$ cat src/rtl/pes_cnt_pkg.sv
// Shared definitions for the pes_updown_counter family: mode encoding and the
// load clamp helper.
package pes_cnt_pkg;

    typedef enum logic [1:0] {
        CNT_UP     = 2'b00,
        CNT_DOWN   = 2'b01,
        CNT_BOUNCE = 2'b10,
        CNT_HOLD   = 2'b11
    } cnt_mode_e;

    // Saturate a load value at the largest legal count (MOD-1).
    function automatic logic [32:0] clamp_to_max(input logic [32:0] val,
                                                 input logic [32:0] max_val);
        return (val > max_val) ? max_val : val;
    endfunction

endpackage

$ cat src/rtl/pes_cnt_prescaler.sv
// Clock-enable divider: counts enabled cycles 0..PRESCALE-1 and raises tick on
// the enabled cycle that completes a period.
module pes_cnt_prescaler #(
    parameter int PRESCALE = 4
) (
    input  logic clk,
    input  logic reset,
    input  logic en,
    input  logic clr,
    output logic tick
);

    localparam int CW = (PRESCALE > 1) ? $clog2(PRESCALE) : 1;
    localparam logic [CW-1:0] LAST = CW'(PRESCALE - 1);
    localparam logic [CW-1:0] ONE  = CW'(1);

    logic [CW-1:0] cnt;

    assign tick = en && (cnt == LAST);

    always_ff @(posedge clk) begin
        if (reset || clr) begin
            cnt <= '0;
        end else if (en) begin
            cnt <= tick ? '0 : cnt + ONE;
        end
    end

endmodule

$ cat src/rtl/pes_updown_counter.sv
// Modulo-programmable up/down/bounce/hold counter with parallel load and a
// terminal-count pulse. Define PES_CNT_PRESCALE_EN to divide the step rate by PRESCALE.
module pes_updown_counter
    import pes_cnt_pkg::*;
#(
    parameter int              WIDTH    = 4,
    parameter longint unsigned MOD      = 64'd1 << WIDTH,
    parameter int              PRESCALE = 4
) (
    input  logic             clk,
    input  logic             reset,
    input  logic             en,
    input  logic [1:0]       mode,
    input  logic             load,
    input  logic [WIDTH-1:0] load_val,
    output logic [WIDTH-1:0] q,
    output logic             dir_down,
    output logic             tc
);

    // One extra bit keeps MOD-1 and the increment representable when MOD == 2**WIDTH.
    localparam logic [WIDTH:0] ONE       = (WIDTH+1)'(1);
    localparam logic [WIDTH:0] LAST      = (WIDTH+1)'(MOD - 1);
    localparam logic [32:0]    CLAMP_MAX = 33'(MOD - 1);

    cnt_mode_e       mode_e;
    logic            tick;
    logic            step;
    logic [WIDTH:0]  q_ext;
    logic [WIDTH:0]  q_inc;
    logic [WIDTH:0]  q_dec;
    logic [WIDTH-1:0] q_nxt;
    logic            dir_nxt;
    logic            tc_nxt;

`ifdef PES_CNT_PRESCALE_EN
    pes_cnt_prescaler #(
        .PRESCALE (PRESCALE)
    ) u_prescaler (
        .clk   (clk),
        .reset (reset),
        .en    (en),
        .clr   (load),
        .tick  (tick)
    );
`else
    // Without the prescaler every enabled edge is a step; PRESCALE has no effect.
    assign tick = (PRESCALE >= 1);
`endif

    assign mode_e = cnt_mode_e'(mode);
    assign step   = en && tick && (mode_e != CNT_HOLD);
    assign q_ext  = {1'b0, q};
    assign q_inc  = q_ext + ONE;
    assign q_dec  = q_ext - ONE;

    always_comb begin
        // NOTE: every output of this block gets a default first so no path infers a latch.
        q_nxt   = q;
        dir_nxt = dir_down;
        tc_nxt  = 1'b0;
        if (load) begin
            q_nxt = WIDTH'(clamp_to_max(33'(load_val), CLAMP_MAX));
        end else if (step) begin
            case (mode_e)
                CNT_UP: begin
                    if (q_ext == LAST) begin
                        q_nxt  = '0;
                        tc_nxt = 1'b1;
                    end else begin
                        q_nxt = WIDTH'(q_inc);
                    end
                end
                CNT_DOWN: begin
                    if (q_ext == '0) begin
                        q_nxt  = WIDTH'(LAST);
                        tc_nxt = 1'b1;
                    end else begin
                        q_nxt = WIDTH'(q_dec);
                    end
                end
                CNT_BOUNCE: begin
                    if (!dir_down) begin
                        if (q_ext == LAST) begin
                            q_nxt   = WIDTH'(LAST - ONE);
                            dir_nxt = 1'b1;
                            tc_nxt  = 1'b1;
                        end else begin
                            q_nxt = WIDTH'(q_inc);
                        end
                    end else begin
                        if (q_ext == '0) begin
                            q_nxt   = WIDTH'(ONE);
                            dir_nxt = 1'b0;
                            tc_nxt  = 1'b1;
                        end else begin
                            q_nxt = WIDTH'(q_dec);
                        end
                    end
                end
                default: ;
            endcase
        end
    end

    always_ff @(posedge clk) begin
        // NOTE: state registers use non-blocking assignments so all flops update together.
        if (reset) begin
            q        <= '0;
            dir_down <= 1'b0;
            tc       <= 1'b0;
        end else begin
            q        <= q_nxt;
            dir_down <= dir_nxt;
            tc       <= tc_nxt;
        end
    end

endmodule

$ cat config.mk
export PLATFORM = asap7
export DESIGN_NAME = pes_updown_counter
export DESIGN_NICKNAME = d
export VERILOG_FILES = /design/src/rtl/pes_cnt_pkg.sv /design/src/rtl/pes_cnt_prescaler.sv /design/src/rtl/pes_updown_counter.sv
export SDC_FILE = /design/constraint.sdc
export NUM_CORES = 1
export LEC_CHECK = 0
export BUFFER_PORTS_ARGS = -buffer_cell BUFx3_ASAP7_75t_R
export CORE_AREA = 1 1 5.1 5.3
export CORNER = WC
export DETAILED_ROUTE_END_ITERATION = 6
export DIE_AREA = 0 0 6.1 6.3
export PLACE_DENSITY = 0.8
export RECOVER_POWER = 25
export SKIP_LAST_GASP = 1
export SLEW_MARGIN = 0
export SYNTH_ARGS = -nofsm -noshare
export SYNTH_HDL_FRONTEND = slang
export SYNTH_HIERARCHICAL = 1
export SYNTH_MINIMUM_KEEP_SIZE = 0
export SYNTH_SLANG_ARGS = --single-unit
$ cat constraint.sdc
# times in ps, capacitances in fF
create_clock -name clk -period 820 [get_ports clk]
set_input_delay 41 -clock clk [delete_from_list [all_inputs] [get_ports clk]]
set_output_delay 41 -clock clk [all_outputs]
set_load 3 [all_outputs]
$ cat asap7_excerpts/config.mk
# Excerpt of asap7/config.mk
# The design's config.mk overrides what is set with ?=.
export DONT_USE_CELLS          = *x1p*_ASAP7* *xp*_ASAP7*
export DONT_USE_CELLS          += SDF* ICG*
export IO_PLACER_H             ?= M4
export IO_PLACER_V             ?= M5
export PLACE_DENSITY ?= 0.60
export MIN_ROUTING_LAYER       ?= M2
export MIN_CLK_ROUTING_LAYER   ?= M4
export MAX_ROUTING_LAYER       ?= M7
$ cat asap7_excerpts/tech.lef
# Excerpt of asap7/lef/asap7_tech_1x_201209.lef
LAYER M2
  TYPE ROUTING ;
  DIRECTION HORIZONTAL ;
  WIDTH 0.018 ;
  PITCH 0.045 0.036 ;
END M2
LAYER M3
  TYPE ROUTING ;
  DIRECTION VERTICAL ;
  PITCH 0.036 ;
  WIDTH 0.018 ;
END M3
LAYER M4
  TYPE ROUTING ;
  DIRECTION HORIZONTAL ;
  PITCH 0.048 ;
  WIDTH 0.024 ;
END M4
LAYER M5
  TYPE ROUTING ;
  DIRECTION VERTICAL ;
  PITCH 0.048 ;
  WIDTH 0.024 ;
END M5
LAYER M6
  TYPE ROUTING ;
  DIRECTION HORIZONTAL ;
  PITCH 0.064 ;
  WIDTH 0.032 ;
END M6
LAYER M7
  TYPE ROUTING ;
  DIRECTION VERTICAL ;
  PITCH 0.064 ;
  WIDTH 0.032 ;
  TYPE ROUTING ;
  DIRECTION VERTICAL ;
END M7
# Excerpt of asap7/lef/asap7sc7p5t_28_R_1x_220121a.lef
SITE asap7sc7p5t
  CLASS CORE ;
  SIZE 0.054 BY 0.270 ;
END asap7sc7p5t
$ cat asap7_excerpts/setRC.tcl
# Excerpt of asap7/setRC.tcl
# kohm/um and fF/um, for estimates until the routed wires are extracted.
set_layer_rc -layer M2 -resistance 4.62311E-02 -capacitance 1.84542E-01
set_layer_rc -layer M3 -resistance 3.63251E-02 -capacitance 1.53955E-01
set_layer_rc -layer M4 -resistance 2.03083E-02 -capacitance 1.89434E-01
set_layer_rc -layer M5 -resistance 1.93005E-02 -capacitance 1.71593E-01
set_layer_rc -layer M6 -resistance 1.18619E-02 -capacitance 1.76146E-01
set_layer_rc -layer M7 -resistance 1.25311E-02 -capacitance 1.47030E-01
set_wire_rc -signal -resistance 3.23151E-02 -capacitance 1.73323E-01
set_wire_rc -clock -resistance 5.13971E-02 -capacitance 1.44549E-01
$ cat asap7_excerpts/cells.lib
/* Excerpt of the cell library that the flow read, with its values unchanged. Cells: for some kinds
   of gate, the type with the most total area after synthesis (run 1). It also covers part of the
   worst setup path after layout (run 1). Some of that path's arcs have their delay table, in full.
   Further tables are examples, with their first few index points only. Units and nominal
   conditions, the same in each file, are given once. Everything else is left out. */
/* asap7/lib/NLDM/asap7sc7p5t_AO_RVT_SS_nldm_211120.lib.gz */
library (asap7sc7p5t_AO_RVT_SS_nldm_211120) {
  delay_model : table_lookup;
  capacitive_load_unit (1,ff);
  leakage_power_unit : "1pW";
  time_unit : "1ps";
  voltage_unit : "1V";
  nom_temperature : 100;
  nom_voltage : 0.63;
  operating_conditions (PVT_0P63V_100C) {
    process : 1;
    temperature : 100;
    voltage : 0.63;
  }
  cell (AO21x1_ASAP7_75t_R) {
    area : 0.08748;
    leakage_power () {
      value : 1595.57;
    }
    pin (Y) {
      direction : output;
      function : "(A1 * A2) + (B)";
      max_capacitance : 46.08;
    }
    pin (A1) {
      direction : input;
      capacitance : 0.514506;
      rise_capacitance : 0.514506;
      fall_capacitance : 0.50706;
    }
    pin (A2) {
      direction : input;
      capacitance : 0.528252;
      rise_capacitance : 0.528014;
      fall_capacitance : 0.528252;
    }
    pin (B) {
      direction : input;
      capacitance : 0.529141;
      rise_capacitance : 0.525341;
      fall_capacitance : 0.529141;
    }
  }
}
/* asap7/lib/NLDM/asap7sc7p5t_OA_RVT_SS_nldm_211120.lib.gz */
library (asap7sc7p5t_OA_RVT_SS_nldm_211120) {
  cell (OA21x2_ASAP7_75t_R) {
    area : 0.10206;
    leakage_power () {
      value : 2495.68;
    }
    pin (Y) {
      direction : output;
      function : "(A1 * B) + (A2 * B)";
      max_capacitance : 92.16;
    }
    pin (A1) {
      direction : input;
      capacitance : 0.513005;
      rise_capacitance : 0.508331;
      fall_capacitance : 0.513005;
    }
    pin (A2) {
      direction : input;
      capacitance : 0.542924;
      rise_capacitance : 0.542924;
      fall_capacitance : 0.542145;
    }
    pin (B) {
      direction : input;
      capacitance : 0.531608;
      rise_capacitance : 0.531608;
      fall_capacitance : 0.525547;
    }
  }
}
/* asap7/lib/NLDM/asap7sc7p5t_SEQ_RVT_SS_nldm_220123.lib */
library (asap7sc7p5t_SEQ_RVT_SS_nldm_220123) {
  lu_table_template (delay_template_7x7) {
    variable_1 : input_net_transition;
    variable_2 : total_output_net_capacitance;
  }
  power_lut_template (passive_power_template_7x1) {
    variable_1 : input_transition_time;
  }
  cell (DFFHQNx1_ASAP7_75t_R) {
    area : 0.2916;
    leakage_power () {
      value : 3148.24;
    }
    pin (QN) {
      direction : output;
      function : "IQN";
      max_capacitance : 46.08;
      timing () {
        related_pin : "CLK";
        timing_sense : non_unate;
        timing_type : rising_edge;
        cell_fall (delay_template_7x7) {
          index_1 ("5, 10, 20, 40, 80, 160, 320");
          index_2 ("0.72, 1.44, 2.88, 5.76, 11.52, 23.04, 46.08");
          values ( \
            "68.9433, 77.2515, 90.3294, 109.369, 140.568, 197.644, 309.42", \
            "70.7562, 79.0601, 92.1511, 111.196, 142.39, 199.458, 311.233", \
            "74.375, 82.6789, 95.7604, 114.813, 145.952, 203.077, 314.854", \
            "81.2066, 89.5065, 102.591, 121.647, 152.842, 209.916, 321.694", \
            "91.8459, 100.137, 113.216, 132.27, 163.476, 220.554, 332.333", \
            "106.723, 115.02, 128.135, 147.19, 178.431, 235.508, 347.295", \
            "127.73, 135.986, 149.019, 168.13, 199.333, 256.593, 368.331" \
          );
        }
      }
    }
    pin (CLK) {
      direction : input;
      capacitance : 0.446638;
      rise_capacitance : 0.446567;
      fall_capacitance : 0.446638;
      internal_power () {
        when : "(!D * !QN)";
        fall_power (passive_power_template_7x1) {
          index_1 ("5, 10, 20");
          values ( \
            "0.451302, 0.449199, 0.445102" \
          );
        }
      }
    }
    pin (D) {
      direction : input;
      capacitance : 0.524726;
      rise_capacitance : 0.524726;
      fall_capacitance : 0.518657;
    }
    ff (IQN,IQNN) {
      clocked_on : "CLK";
      next_state : "!D";
    }
  }
}
/* asap7/lib/NLDM/asap7sc7p5t_SIMPLE_RVT_SS_nldm_211120.lib.gz */
library (asap7sc7p5t_SIMPLE_RVT_SS_nldm_211120) {
  lu_table_template (delay_template_7x7_x1) {
    variable_1 : input_net_transition;
    variable_2 : total_output_net_capacitance;
  }
  cell (AND2x2_ASAP7_75t_R) {
    area : 0.08748;
    leakage_power () {
      value : 2258.46;
    }
    pin (Y) {
      direction : output;
      function : "(A * B)";
      max_capacitance : 92.16;
    }
    pin (A) {
      direction : input;
      capacitance : 0.447496;
      rise_capacitance : 0.447496;
      fall_capacitance : 0.437154;
    }
    pin (B) {
      direction : input;
      capacitance : 0.490388;
      rise_capacitance : 0.489888;
      fall_capacitance : 0.490388;
    }
  }
  cell (OR3x1_ASAP7_75t_R) {
    area : 0.08748;
    pin (Y) {
      direction : output;
      function : "(A) + (B) + (C)";
      max_capacitance : 46.08;
      timing () {
        related_pin : "C";
        timing_sense : positive_unate;
        timing_type : combinational;
        cell_fall (delay_template_7x7_x1) {
          index_1 ("5, 10, 20, 40, 80, 160, 320");
          index_2 ("0.72, 1.44, 2.88, 5.76, 11.52, 23.04, 46.08");
          values ( \
            "43.1336, 48.6578, 57.6897, 73.1781, 101.795, 157.706, 269.092", \
            "44.2832, 49.8127, 58.8612, 74.3498, 102.966, 158.86, 270.26", \
            "46.2898, 51.8108, 60.8392, 76.32, 104.954, 160.882, 272.265", \
            "49.9615, 55.4759, 64.4735, 79.9924, 108.598, 164.506, 275.89", \
            "55.8616, 61.5917, 70.8082, 86.4769, 115.17, 171.063, 282.463", \
            "63.9555, 70.0792, 79.7669, 95.8531, 124.937, 181.136, 292.48", \
            "75.9836, 82.5547, 92.858, 109.67, 139.301, 195.703, 307.468" \
          );
        }
      }
    }
    pin (A) {
      direction : input;
      capacitance : 0.549179;
      rise_capacitance : 0.549179;
      fall_capacitance : 0.548439;
    }
    pin (B) {
      direction : input;
      capacitance : 0.510903;
      rise_capacitance : 0.504309;
      fall_capacitance : 0.510903;
    }
    pin (C) {
      direction : input;
      capacitance : 0.511424;
      rise_capacitance : 0.50249;
      fall_capacitance : 0.511424;
    }
  }
}
== Cells and area after synthesis (run 1), for the excerpt's cell types ==
{| class="wikitable"
|+ Cells by type
! cell !! count !! area (µm²)
|-
| DFFHQNx1 || 6 || 1.750
|-
| OA21x2 || 7 || 0.714
|-
| AO21x1 || 7 || 0.612
|-
| AND2x2 || 5 || 0.437
|-
| OR3x1 || 3 || 0.262
|-
| other types (19) || 45 || 4.141
|-
| total || 73 || 7.917
|}

== Slew, load and delay along the final worst setup path (run 1) ==
With extracted wires. A load is pins plus wire; the timer also models wire resistance, so a delay can differ from the table's value at that load.

* Path type: register -> register
* Launch clock arrival: 51.9 ps

{| class="wikitable"
|+ Arc by arc
! cell !! timing arc !! edges !! wire delay to the input (ps) !! input slew (ps) !! load (fF) !! cell delay (ps)
|-
| DFFHQNx1 || CLK->QN || rise->fall || 0.0 || 18.4 || 5.07 || 109.5
|-
| XOR2x2 || A->Y || fall->fall || 0.4 || 78.5 || 2.58 || 65.8
|-
| OR3x1 || C->Y || fall->fall || 0.3 || 26.0 || 0.52 || 45.8
|-
| OA211x2 || C->Y || fall->fall || 0.1 || 16.5 || 0.55 || 55.2
|-
| OA33x2 || B1->Y || fall->fall || 0.0 || 19.8 || 0.97 || 58.6
|-
| AOI21x1 || A2->Y || fall->rise || 0.1 || 23.8 || 0.63 || 19.0
|}

* Data arrival time: 406.7 ps
* Required time: 851.2 ps
* Setup slack: 444.5 ps

==> results of run 1 <==
layout make-up:
class	count	area, um2
fillers	90	6.44
inverters	13	0.612
clock buffers	3	0.219
repair buffers	16	1.37
flip-flops and latches	6	1.75
multi-input cells	50	5.13
well taps	30	0.875
kinds of logic after synthesis:
family | after synthesis | synth area share
buf+inv | 17 | 0.131
compound gates | 26 | 0.354
flops | 6 | 0.221
xor+xnor | 2 | 0.0405
simple gates | 22 | 0.254
power breakdown:
group          total, mW  internal (mW)  switching [mW]
logic            0.00822        0.00449         0.00363
registers        0.00815        0.00743        0.000703
clock network    0.00512        0.00288         0.00224
total             0.0215         0.0148         0.00657
state kept, by name, summed over array words and instances, names as in the netlist:
register	flops
q	4
dir_down	1
tc	1
worst min path at each step:
stage / startpoint / endpoint / slack (ps) / cells past startpoint
finish: load_val[1] / q[1] / 21 / 3
global route: load_val[1] / q[1] / 21 / 3
CTS: reset / q[1] / 0.2 / 2
global placement: reset / q[1] / 57 / 2
detailed placement: reset / q[1] / 57 / 2
floorplan: reset / q[1] / 32 / 1
through the flow:
step | cells | util | power (mW) | instance area (um2) | hold WS (ps)
3_3_place_gp | 114 | 0.591 | 0.0164 | 9.70 | 56.6
4_1_cts | 117 | 0.604 | 0.0215 | 9.91 | 0.243
6_report | 118 | 0.607 | 0.0215 | 9.96 | 21.0
5_1_grt | 118 | 0.607 | 0.0222 | 9.96 | 21.1
3_5_place_dp | 114 | 0.591 | 0.0164 | 9.70 | 57.3
2_1_floorplan | 73 | - | 0.0147 | 7.92 | 32.3
timing repair:
| action | in CTS | in global routing |
|---|---|---|
| setup buffers | 0 | 0 |
| hold buffers | 0 | 1 |
| hold endpoints to repair | 0 | 1 |
routing by layer:
layer	up-vias	wire (um)	global-route usage
M1	287	-	-
M2	365	59	0.106
M3	39	77	0.101
M4	10	16	0.0390
M5	0	8	0.0174
M6	0	0	0
M7	-	0	0
worst max-delay path, cell delays in order (launching register included):
cell and delay (ps):
DFFHQNx1 109, XOR2x2 66, OR3x1 46, OA211x2 55, OA33x2 59, AOI21x1 19
Yosys cell counts, drive strengths merged:
cell type	number	area (um2)
XOR2	1	0.160
AOI21	1	0.117
INV	13	0.627
NAND2	3	0.262
OA33	1	0.146
OA21	7	0.714
XNOR2	1	0.160
BUF	4	0.408
AO22	1	0.131
OR3	3	0.262
NOR2	2	0.175
DFFHQN	6	1.75
AND4	2	0.219
AO21	7	0.612
AO221	1	0.146
AND3	4	0.350
OAI21	2	0.233
OA211	6	0.700
OR4	3	0.306
AND2	5	0.437
==> flow_summary_export.csv, run 1 <==
group,metric,value,unit
placement,port_buffers,15,
synthesis,ys_seq_area_frac,0.221,
sta,worst_pin_slew,90.2,ps
worst_setup_path,regToRegEndpoint,"q[1]",
worst_setup_path,cp_data_arrival_time,407,ps
clock_tree,ctsRootBufferMaster,"BUFx2",
clock_tree,clock_path_buffers,2,
layout,layout_commonest_cell,"BUFx3",
synthesis,netlist_instances,73,
sta,fin_ws,444,ps
worst_setup_path,reg2reg_slack,444,ps
global_routing,grt_pass1_wl,256,um
sta,tns,0,ps
global_routing,grt_max_degree,10,
global_routing,grt.overflow.total,0,
layout,drive_gt1_frac,0.500,
floorplanning,start_util,0.483,
floorplanning,dieArea,38.4,um2
power,ir_drop,813,uV
worst_setup_path,critPathCaptureType,"register",
floorplanning,ios,16,
sta,slew_headroom,0.718,
floorplanning,coreArea,16.4,um2
power,p_leak,121,nW
clock_tree,cts_tree,"built",
sta,drv_slew,0,
clock_tree,cts_buffers,3,
placement,pre_cts_ws,444,ps
route,wl,161,um
global_routing,grt_usage,0.0533,
synthesis,yosysWarnings,32,
sta,fin_crit_sh,0.458,
worst_setup_path,worstSetupPathType,"register to register",
sta,finalSetupViolCount,0,
sta,grt_setup_unrepaired,"false",
hold_path,hold_class,"input pin to register",
route,drt_drc_violations_left,0,
clock_tree,cts_sinks,6,
placement,dp_hpwl,132,um
clock_tree,clock_latency,52,ps
floorplanning,chipWidth,6.10,um
sta,hold_violations,0,
layout,antenna_cells,0,
synthesis,syn-num-nets,83,
route,detail_route.vias_per_cell,5.94,
worst_setup_path,cp_max_fo,7,
placement,gp_congestion,0.490,
flow_run,max_cap_viol_count,0,
synthesis,avgSynthCellArea,0.108,um2
synthesis,ys_types,24,
route,dr.first_iter.drc_count,29,
worst_setup_path,reg2reg_depth,5,
route,vias,701,
global_routing,grt_pass1_vias,656,
clock_tree,cts_resized,0,
floorplanning,core.rowCount,15,
synthesis,ys_ff_latch,6,
floorplanning,die_h,6.30,um
worst_setup_path,crit_path_start,"q[0]",
clock_tree,clk_pin_slew_worst_paths,18,ps
layout,mostFrequentLayoutCells,"14 x BUFx3, 10 x INVx1, 7 x OA21x2, 7 x AO21x1",
sta,layout_min_cycle_time,376,ps
route,postRouteAntennaNets,0,
sta,finalClockSkew,2.55,ps
route,wl_per_cell,1.36,um
synthesis,post_synth_instance_area,7.92,um2
outcome,status,"finished, final reports clean",
worst_setup_path,critical_path.reg2reg.startpoint,"q[0]",
layout,nNetsFinal,100,
worst_setup_path,endpoint,"q[1]",
route,drt_pass1_iterations,2,
sta,fmax,2660,MHz
layout,area_growth,25.8,%
power,power_density,2160,mW/mm2
clock_tree,htreeDepth,1,
worst_setup_path,cp-start-kind,"register",
worst_setup_path,cp_data_required_time,851,ps
Note: power is estimated with default switching activity, not from simulation.
==> run 2: changes to the inputs <==
- ABC_AREA: unset -> 1
- CORE_AREA: 1 1 5.1 5.3 -> unset
- CORE_MARGIN: unset -> 1
- CORE_UTILIZATION: unset -> 53
- DIE_AREA: 0 0 6.1 6.3 -> unset
- PLACE_DENSITY: 0.8 -> 0.84
- clock period: 820 -> 393 ps (I/O delays scaled with it)
==> run 2 against run 1 <==
Register-to-register slack lost 360 ps. Fmax grew 20%. Critical path type unchanged. Power grew 120%. Sequential cell count is the same. Utilization grew 8.2 points. Synthesized cell count grew 11%. Non-clock buffer count is the same. Largest cell class unchanged. Clock skew grew 0.68 ps. Routed wire length shrank 3.1%.
==> flow_summary_export.csv, run 2 <==
group,metric,value,unit
synthesis,synth-simple-area-share,0.390,
clock_tree,htreeDepth,1,
synthesis,ys_ff_latch,6,
route,vias,688,
sta,grt_setup_unrepaired,"false",
worst_setup_path,crit_path_start,"q[3]",
layout,antenna_cells,0,
global_routing,grt.overflow.total,0,
placement,dp_hpwl,142,um
clock_tree,clk_pin_slew_worst_paths,21,ps
route,drt_drc_violations_left,0,
placement,place_area,11.3,um2
global_routing,grt_max_degree,7,
clock_tree,postCtsSetupRepairBufs,0,
synthesis,ys_top_cells_by_count,"9 x INVx1, 8 x AOI21x1, 8 x OAI21x1",
clock_tree,cts_tree,"built",
clock_tree,ctsRootBufferMaster,"BUFx2",
layout,area_growth,22.8,%
worst_setup_path,cp_max_fo,6,
sta,drv_slew,0,
hold_path,min_from,"reset",
synthesis,synth_fa_ha_area_frac,0,
hold_path,whs_path_depth,3,
floorplanning,core.rowCount,15,
route,detail_route.vias_per_cell,5.38,
layout,regMostFlops,"q",
sta,finalClockSkew,3.23,ps
floorplanning,start_util,0.561,
synthesis,ys_seq_area_frac,0.185,
floorplanning,coreArea,16.8,um2
placement,port_buffers,15,
synthesis,synth.area.top_cells,"DFFHQNx1 19%, AOI21x1 9.9%, OAI21x1 9.9%",
route,wl,156,um
layout,layout_commonest_cell,"BUFx3",
placement,pre_cts_ws,85.4,ps
sta,hold_ws,8.19,ps
global_routing,gr-usage-m4,0.0267,
synthesis,synth_compound_area_frac,0.275,
sta,hold_violations,0,
layout,finish.utilization,0.689,
sta,tns,0,ps
hold_path,min_to,"dir_down",
clock_tree,cts_resized,0,
synthesis,yosys_most_used_dff,"DFFHQNx1",
floorplanning,dieArea,38.7,um2
floorplanning,chipWidth,6.22,um
placement,dp.cells,124,
clock_tree,cts_hold_buffers,1,
worst_setup_path,reg2reg_slack,80,ps
global_routing,busiest_layer,"M2",
layout,drive_gt1_frac,0.439,
global_routing,grt_usage,0.0596,
flow_run,max_cap_viol_count,0,
sta,slew_headroom,0.595,
synthesis,netlist_instances,81,
worst_setup_path,cp_data_required_time,424,ps
synthesis,yosysMostFrequentCell,"INVx1",
layout,seqCellArea,1.75,um2
layout,multi_input_area,6.60,um2
clock_tree,clock_latency,53,ps
synthesis,post_synth_instance_area,9.45,um2
route,postRouteAntennaNets,0,
synthesis,yosysWarnings,32,
route,drt_pass1_iterations,2,
global_routing,m3_usage,0.111,
global_routing,grt_pass1_wl,274,um
worst_setup_path,worstSetupPathType,"register to register",
synthesis,synth_comb_area_leader,"simple AND/OR/NAND/NOR gates",
sta,layout_min_cycle_time,313,ps
placement,gp_congestion,0.496,
hold_path,hold_class,"input pin to register",
worst_setup_path,critical_path.reg2reg.startpoint,"q[3]",
layout,fillers,91,
layout,design_area,11.6,um2
worst_setup_path,regToRegEndpoint,"q[1]",
layout,final_cells,128,
layout,largest_register_ffs,4,
route,dr.first_iter.drc_count,7,
outcome,status,"finished, final reports clean",
worst_setup_path,reg2reg_depth,5,
layout,largestRegisters,"q: 4 flops, dir_down: 1 flops, tc: 1 flops",
sta,fin_ws,80.5,ps
floorplanning,ios,16,
synthesis,yosys.area.top_type,"DFFHQNx1",
synthesis,synthXorXnorAreaFrac,0.0340,
clock_tree,cts_sinks,6,
power,power_density,4040,mW/mm2
power,power,0.0469,mW
synthesis,ys_types,24,
sta,fin_crit_sh,0.795,
clock_tree,clock_path_buffers,2,
worst_setup_path,cp_data_arrival_time,344,ps
global_routing,grtUsagem2,0.123,
global_routing,grt_pass1_vias,652,
floorplanning,die_h,6.22,um
clock_tree,cts_buffers,3,
power,ir_drop,1300,uV
layout,mostFrequentLayoutCells,"14 x BUFx3, 10 x INVx1, 8 x OAI21x1, 8 x AOI21x1",
synthesis,syn-num-nets,91,
layout,nNetsFinal,110,
worst_setup_path,cp-start-kind,"register",
sta,fmax,3200,MHz
synthesis,synth-async-reset-ratio,0,
synthesis,avgSynthCellArea,0.117,um2
route,wl_per_cell,1.22,um
power,p_leak,133,nW
synthesis,synth_top_area_frac,0.185,
sta,finalSetupViolCount,0,
worst_setup_path,critPathCaptureType,"register",
sta,worst_pin_slew,130,ps
[run 2: cell count changes after synthesis, moves of 3 or more]
cell / previous run / this run
AOI21x1: 1 / 8
NAND2x1: 3 / 6
NAND2x2: 0 / 4
NAND3x1: 0 / 3
NOR2x2: 0 / 5
OA211x2: 6 / 0
OA21x2: 7 / 2
OAI21x1: 2 / 8
[run 2: worst max path at each step]
stage               slack (ps)  depth (start not counted)  endpoint
floorplan                  106                          5        tc
global placement            86                          5      q[1]
detailed placement          85                          5      q[1]
CTS                         85                          5      q[1]
global route                72                          5      q[1]
finish                      80                          5      q[1]
[run 2: cell families after synthesis]
group                  after synthesis
buffers and inverters               17
AO/OA/AOI/OAI                       24
AND/OR/NAND/NOR                     32
XOR/XNOR                             2
flip-flops                           6
[run 2: worst max-delay path, stage by stage (launching register included)]
cell and delay (ps):
DFFHQNx1 124, NAND2x2 44, OAI21x1 30, NAND3x1 47, AOI21x1 24, OAI21x1 21
[run 2: routing by layer]
metal  vias up  routed length [um]
M7           -                   0
M6           0                   0
M5           0                  10
M4           9                  15
M3          33                  73
M2         352                  56
M1         294                   -
[run 2: cell type report]
class	count	share of cell area
Inverter	15	0.0678
Sequential cell	6	0.151
Tap cell	30	0.0754
Clock buffer	3	0.0188
Multi-Input combinational cell	58	0.569
Timing Repair Buffer	16	0.118
[run 2: power breakdown]
part | total [mW] | leakage, nW | internal, mW | switching [mW]
logic | 0.0185 | 114 | 0.00830 | 0.0101
clock network | 0.0112 | 2.83 | 0.00603 | 0.00514
registers | 0.0172 | 16.3 | 0.0153 | 0.00187
==> run 3: changes to the inputs <==
- ABC_AREA: 1 -> 0
- CORE_UTILIZATION: 53 -> 46
- PLACE_DENSITY: 0.84 -> 0.79
- clock period: 393 -> 265 ps (I/O delays scaled with it)
==> run 3 against run 2 <==
The run now ends with negative setup slack unresolved. Combinational power up 110%. Fmax down 14%. Register-to-register slack worse by 180 ps. Clock skew down 0.92 ps. First-iteration DRC count rose to 2.7 times the previous value. Hold slack worse by 0.22 ps. Largest cell class unchanged. Largest power group unchanged. Highest routed layer unchanged.
==> flow_summary_export.csv, run 3 (synthesized netlist as in run 1, its figures left out) <==
group,metric,value,unit
outcome,status,"finished with violations",
outcome,violations,"negative setup slack",
layout,largestRegisters,"q: 4 flops, dir_down: 1 flops, tc: 1 flops",
worst_setup_path,critPathCaptureType,"register",
floorplanning,ios,16,
floorplanning,core.rowCount,15,
global_routing,grt_usage,0.0682,
sta,hold_violations,0,
sta,worst_pin_slew,72.4,ps
global_routing,grt.overflow.total,0,
floorplanning,die_h,6.15,um
hold_path,min_from,"load",
clock_tree,cts_buffers,3,
worst_setup_path,critical_path.reg2reg.startpoint,"q[1]",
placement,dp_hpwl,157,um
layout,fillers,86,
route,detail_route.vias_per_cell,5.88,
layout,regMostFlops,"q",
route,wl_per_cell,1.42,um
worst_setup_path,cp_data_arrival_time,411,ps
sta,slew_headroom,0.774,
route,vias,846,
floorplanning,chipWidth,6.15,um
sta,hold_ws,7.97,ps
hold_path,min_to,"q[1]",
global_routing,grt_max_degree,10,
worst_setup_path,reg2reg_depth,6,
sta,finalSetupViolCount,10,
hold_path,whs_path_depth,3,
worst_setup_path,worst_path_most_repeated_cell,"OA211x2",
floorplanning,coreArea,16.6,um2
clock_tree,htreeDepth,1,
layout,largest_register_ffs,4,
sta,layout_min_cycle_time,365,ps
power,p_leak,174,nW
global_routing,grt_pass1_vias,758,
worst_setup_path,regToRegEndpoint,"q[3]",
layout,final_cells,144,
placement,dp.cells,132,
sta,fin_crit_sh,1.38,
route,postRouteAntennaNets,0,
route,drt_pass1_iterations,2,
clock_tree,clock_latency,52,ps
worst_setup_path,cpMaxStageDelayCell,"DFFHQNx1",
floorplanning,dieArea,37.8,um2
layout,antenna_cells,0,
worst_setup_path,critPathMaxStageDelay,97,ps
clock_tree,cts_sinks,6,
clock_tree,clock_path_buffers,2,
sta,grt_setup_unrepaired,"true",
sta,drv_slew,0,
layout,mostFrequentLayoutCells,"21 x BUFx2, 17 x BUFx3",
worst_setup_path,path_buf_inv,2,
route,dr.first_iter.drc_count,19,
worst_setup_path,reg2reg_slack,-100,ps
placement,gp_congestion,0.490,
worst_setup_path,cp_data_required_time,311,ps
flow_run,max_cap_viol_count,0,
power,power,0.0790,mW
worst_setup_path,path_depth,6,
sta,fmax,2740,MHz
layout,nNetsFinal,126,
layout,area_growth,57.6,%
clock_tree,clk_pin_slew_worst_paths,19,ps
worst_setup_path,worstSetupPathType,"register to register",
layout,drive_gt1_frac,0.640,
power,power_density,6330,mW/mm2
worst_setup_path,path_delay_family,"simple AND/OR/NAND/NOR gates",
layout,layout_commonest_cell,"BUFx2",
worst_setup_path,cp_max_fo,5,
hold_path,hold_class,"input pin to register",
sta,tns,-552,ps
worst_setup_path,crit_path_cell_trace,"BUFx3 -> AND3x1 -> INVx1 -> OA211x2 -> OR4x1 -> OA211x2",
route,drt_drc_violations_left,0,
route,wl,204,um
power,ir_drop,3130,uV
placement,port_buffers,15,
clock_tree,cts_tree,"built",
global_routing,grt_pass1_wl,303,um
worst_setup_path,cp-start-kind,"register",
sta,fin_ws,-100,ps
floorplanning,start_util,0.476,
clock_tree,ctsRootBufferMaster,"BUFx2",
sta,finalClockSkew,2.31,ps
run 3: changes by cell type in the layout (fill, tap and decap cells not counted), moves of 5 or more:
cell / change
AOI21x1: -7
OA211x2: +6
OAI21x1: -6
NOR2x2: -5
BUFx6f: +7
BUFx2: +16
OA21x2: +5
run 3: worst register-to-register path, delay by kind of cell (launching register included):
family / cells / stage delay (ps)
flops: 1 / 97
compound gates: 2 / 102
buf+inv: 2 / 56
simple gates: 2 / 103
run 3: how the worst max path moves through the flow:
stage | from | to | slack [ps]
after floorplan | q[0] | q[3] | -92
after global placement | q[0] | q[1] | -90
after detailed placement | q[1] | q[3] | -91
after CTS | q[1] | q[3] | -91
after global routing | q[1] | q[3] | -105
final | q[1] | q[3] | -100
run 3: layout make-up:
type                    count  area [um2]  share of cell area
multi-input cells          50        5.13               0.411
repair buffers             42        3.82               0.306
flip-flops and latches      6        1.75               0.140
well taps                  30       0.875              0.0701
inverters                  13       0.685              0.0549
clock buffers               3       0.219              0.0175
run 3: what timing repair did:
action	4_1_cts	5_1_grt
setup endpoints to repair	9	10
resized for setup	4	11
hold endpoints to repair	1	0
hold buffers	3	0
pin swaps	1	0
setup buffers	2	4
run 3: per-layer routing:
layer,up-vias,global-route usage,wire length [um]
M1,339,-,-
M2,443,0.122,70
M3,52,0.146,107
M4,12,0.0390,17
M5,0,0.0255,9
M6,0,0,0
M7,-,0,0
run 3: report_power, final:
group          leakage [nW]  internal (mW)  switching (mW)
registers              16.5         0.0230         0.00151
clock network          2.83        0.00892         0.00732
logic                   155         0.0229          0.0152
run 3: metrics by stage:
stage               utilization  area, um2  setup slack, ps
finish                    0.751       12.5             -100
global route              0.751       12.5             -105
CTS                       0.713       11.9            -90.9
detailed placement        0.672       11.2            -91.4
global placement          0.672       11.2            -89.8
floorplan                     -       7.93            -91.8
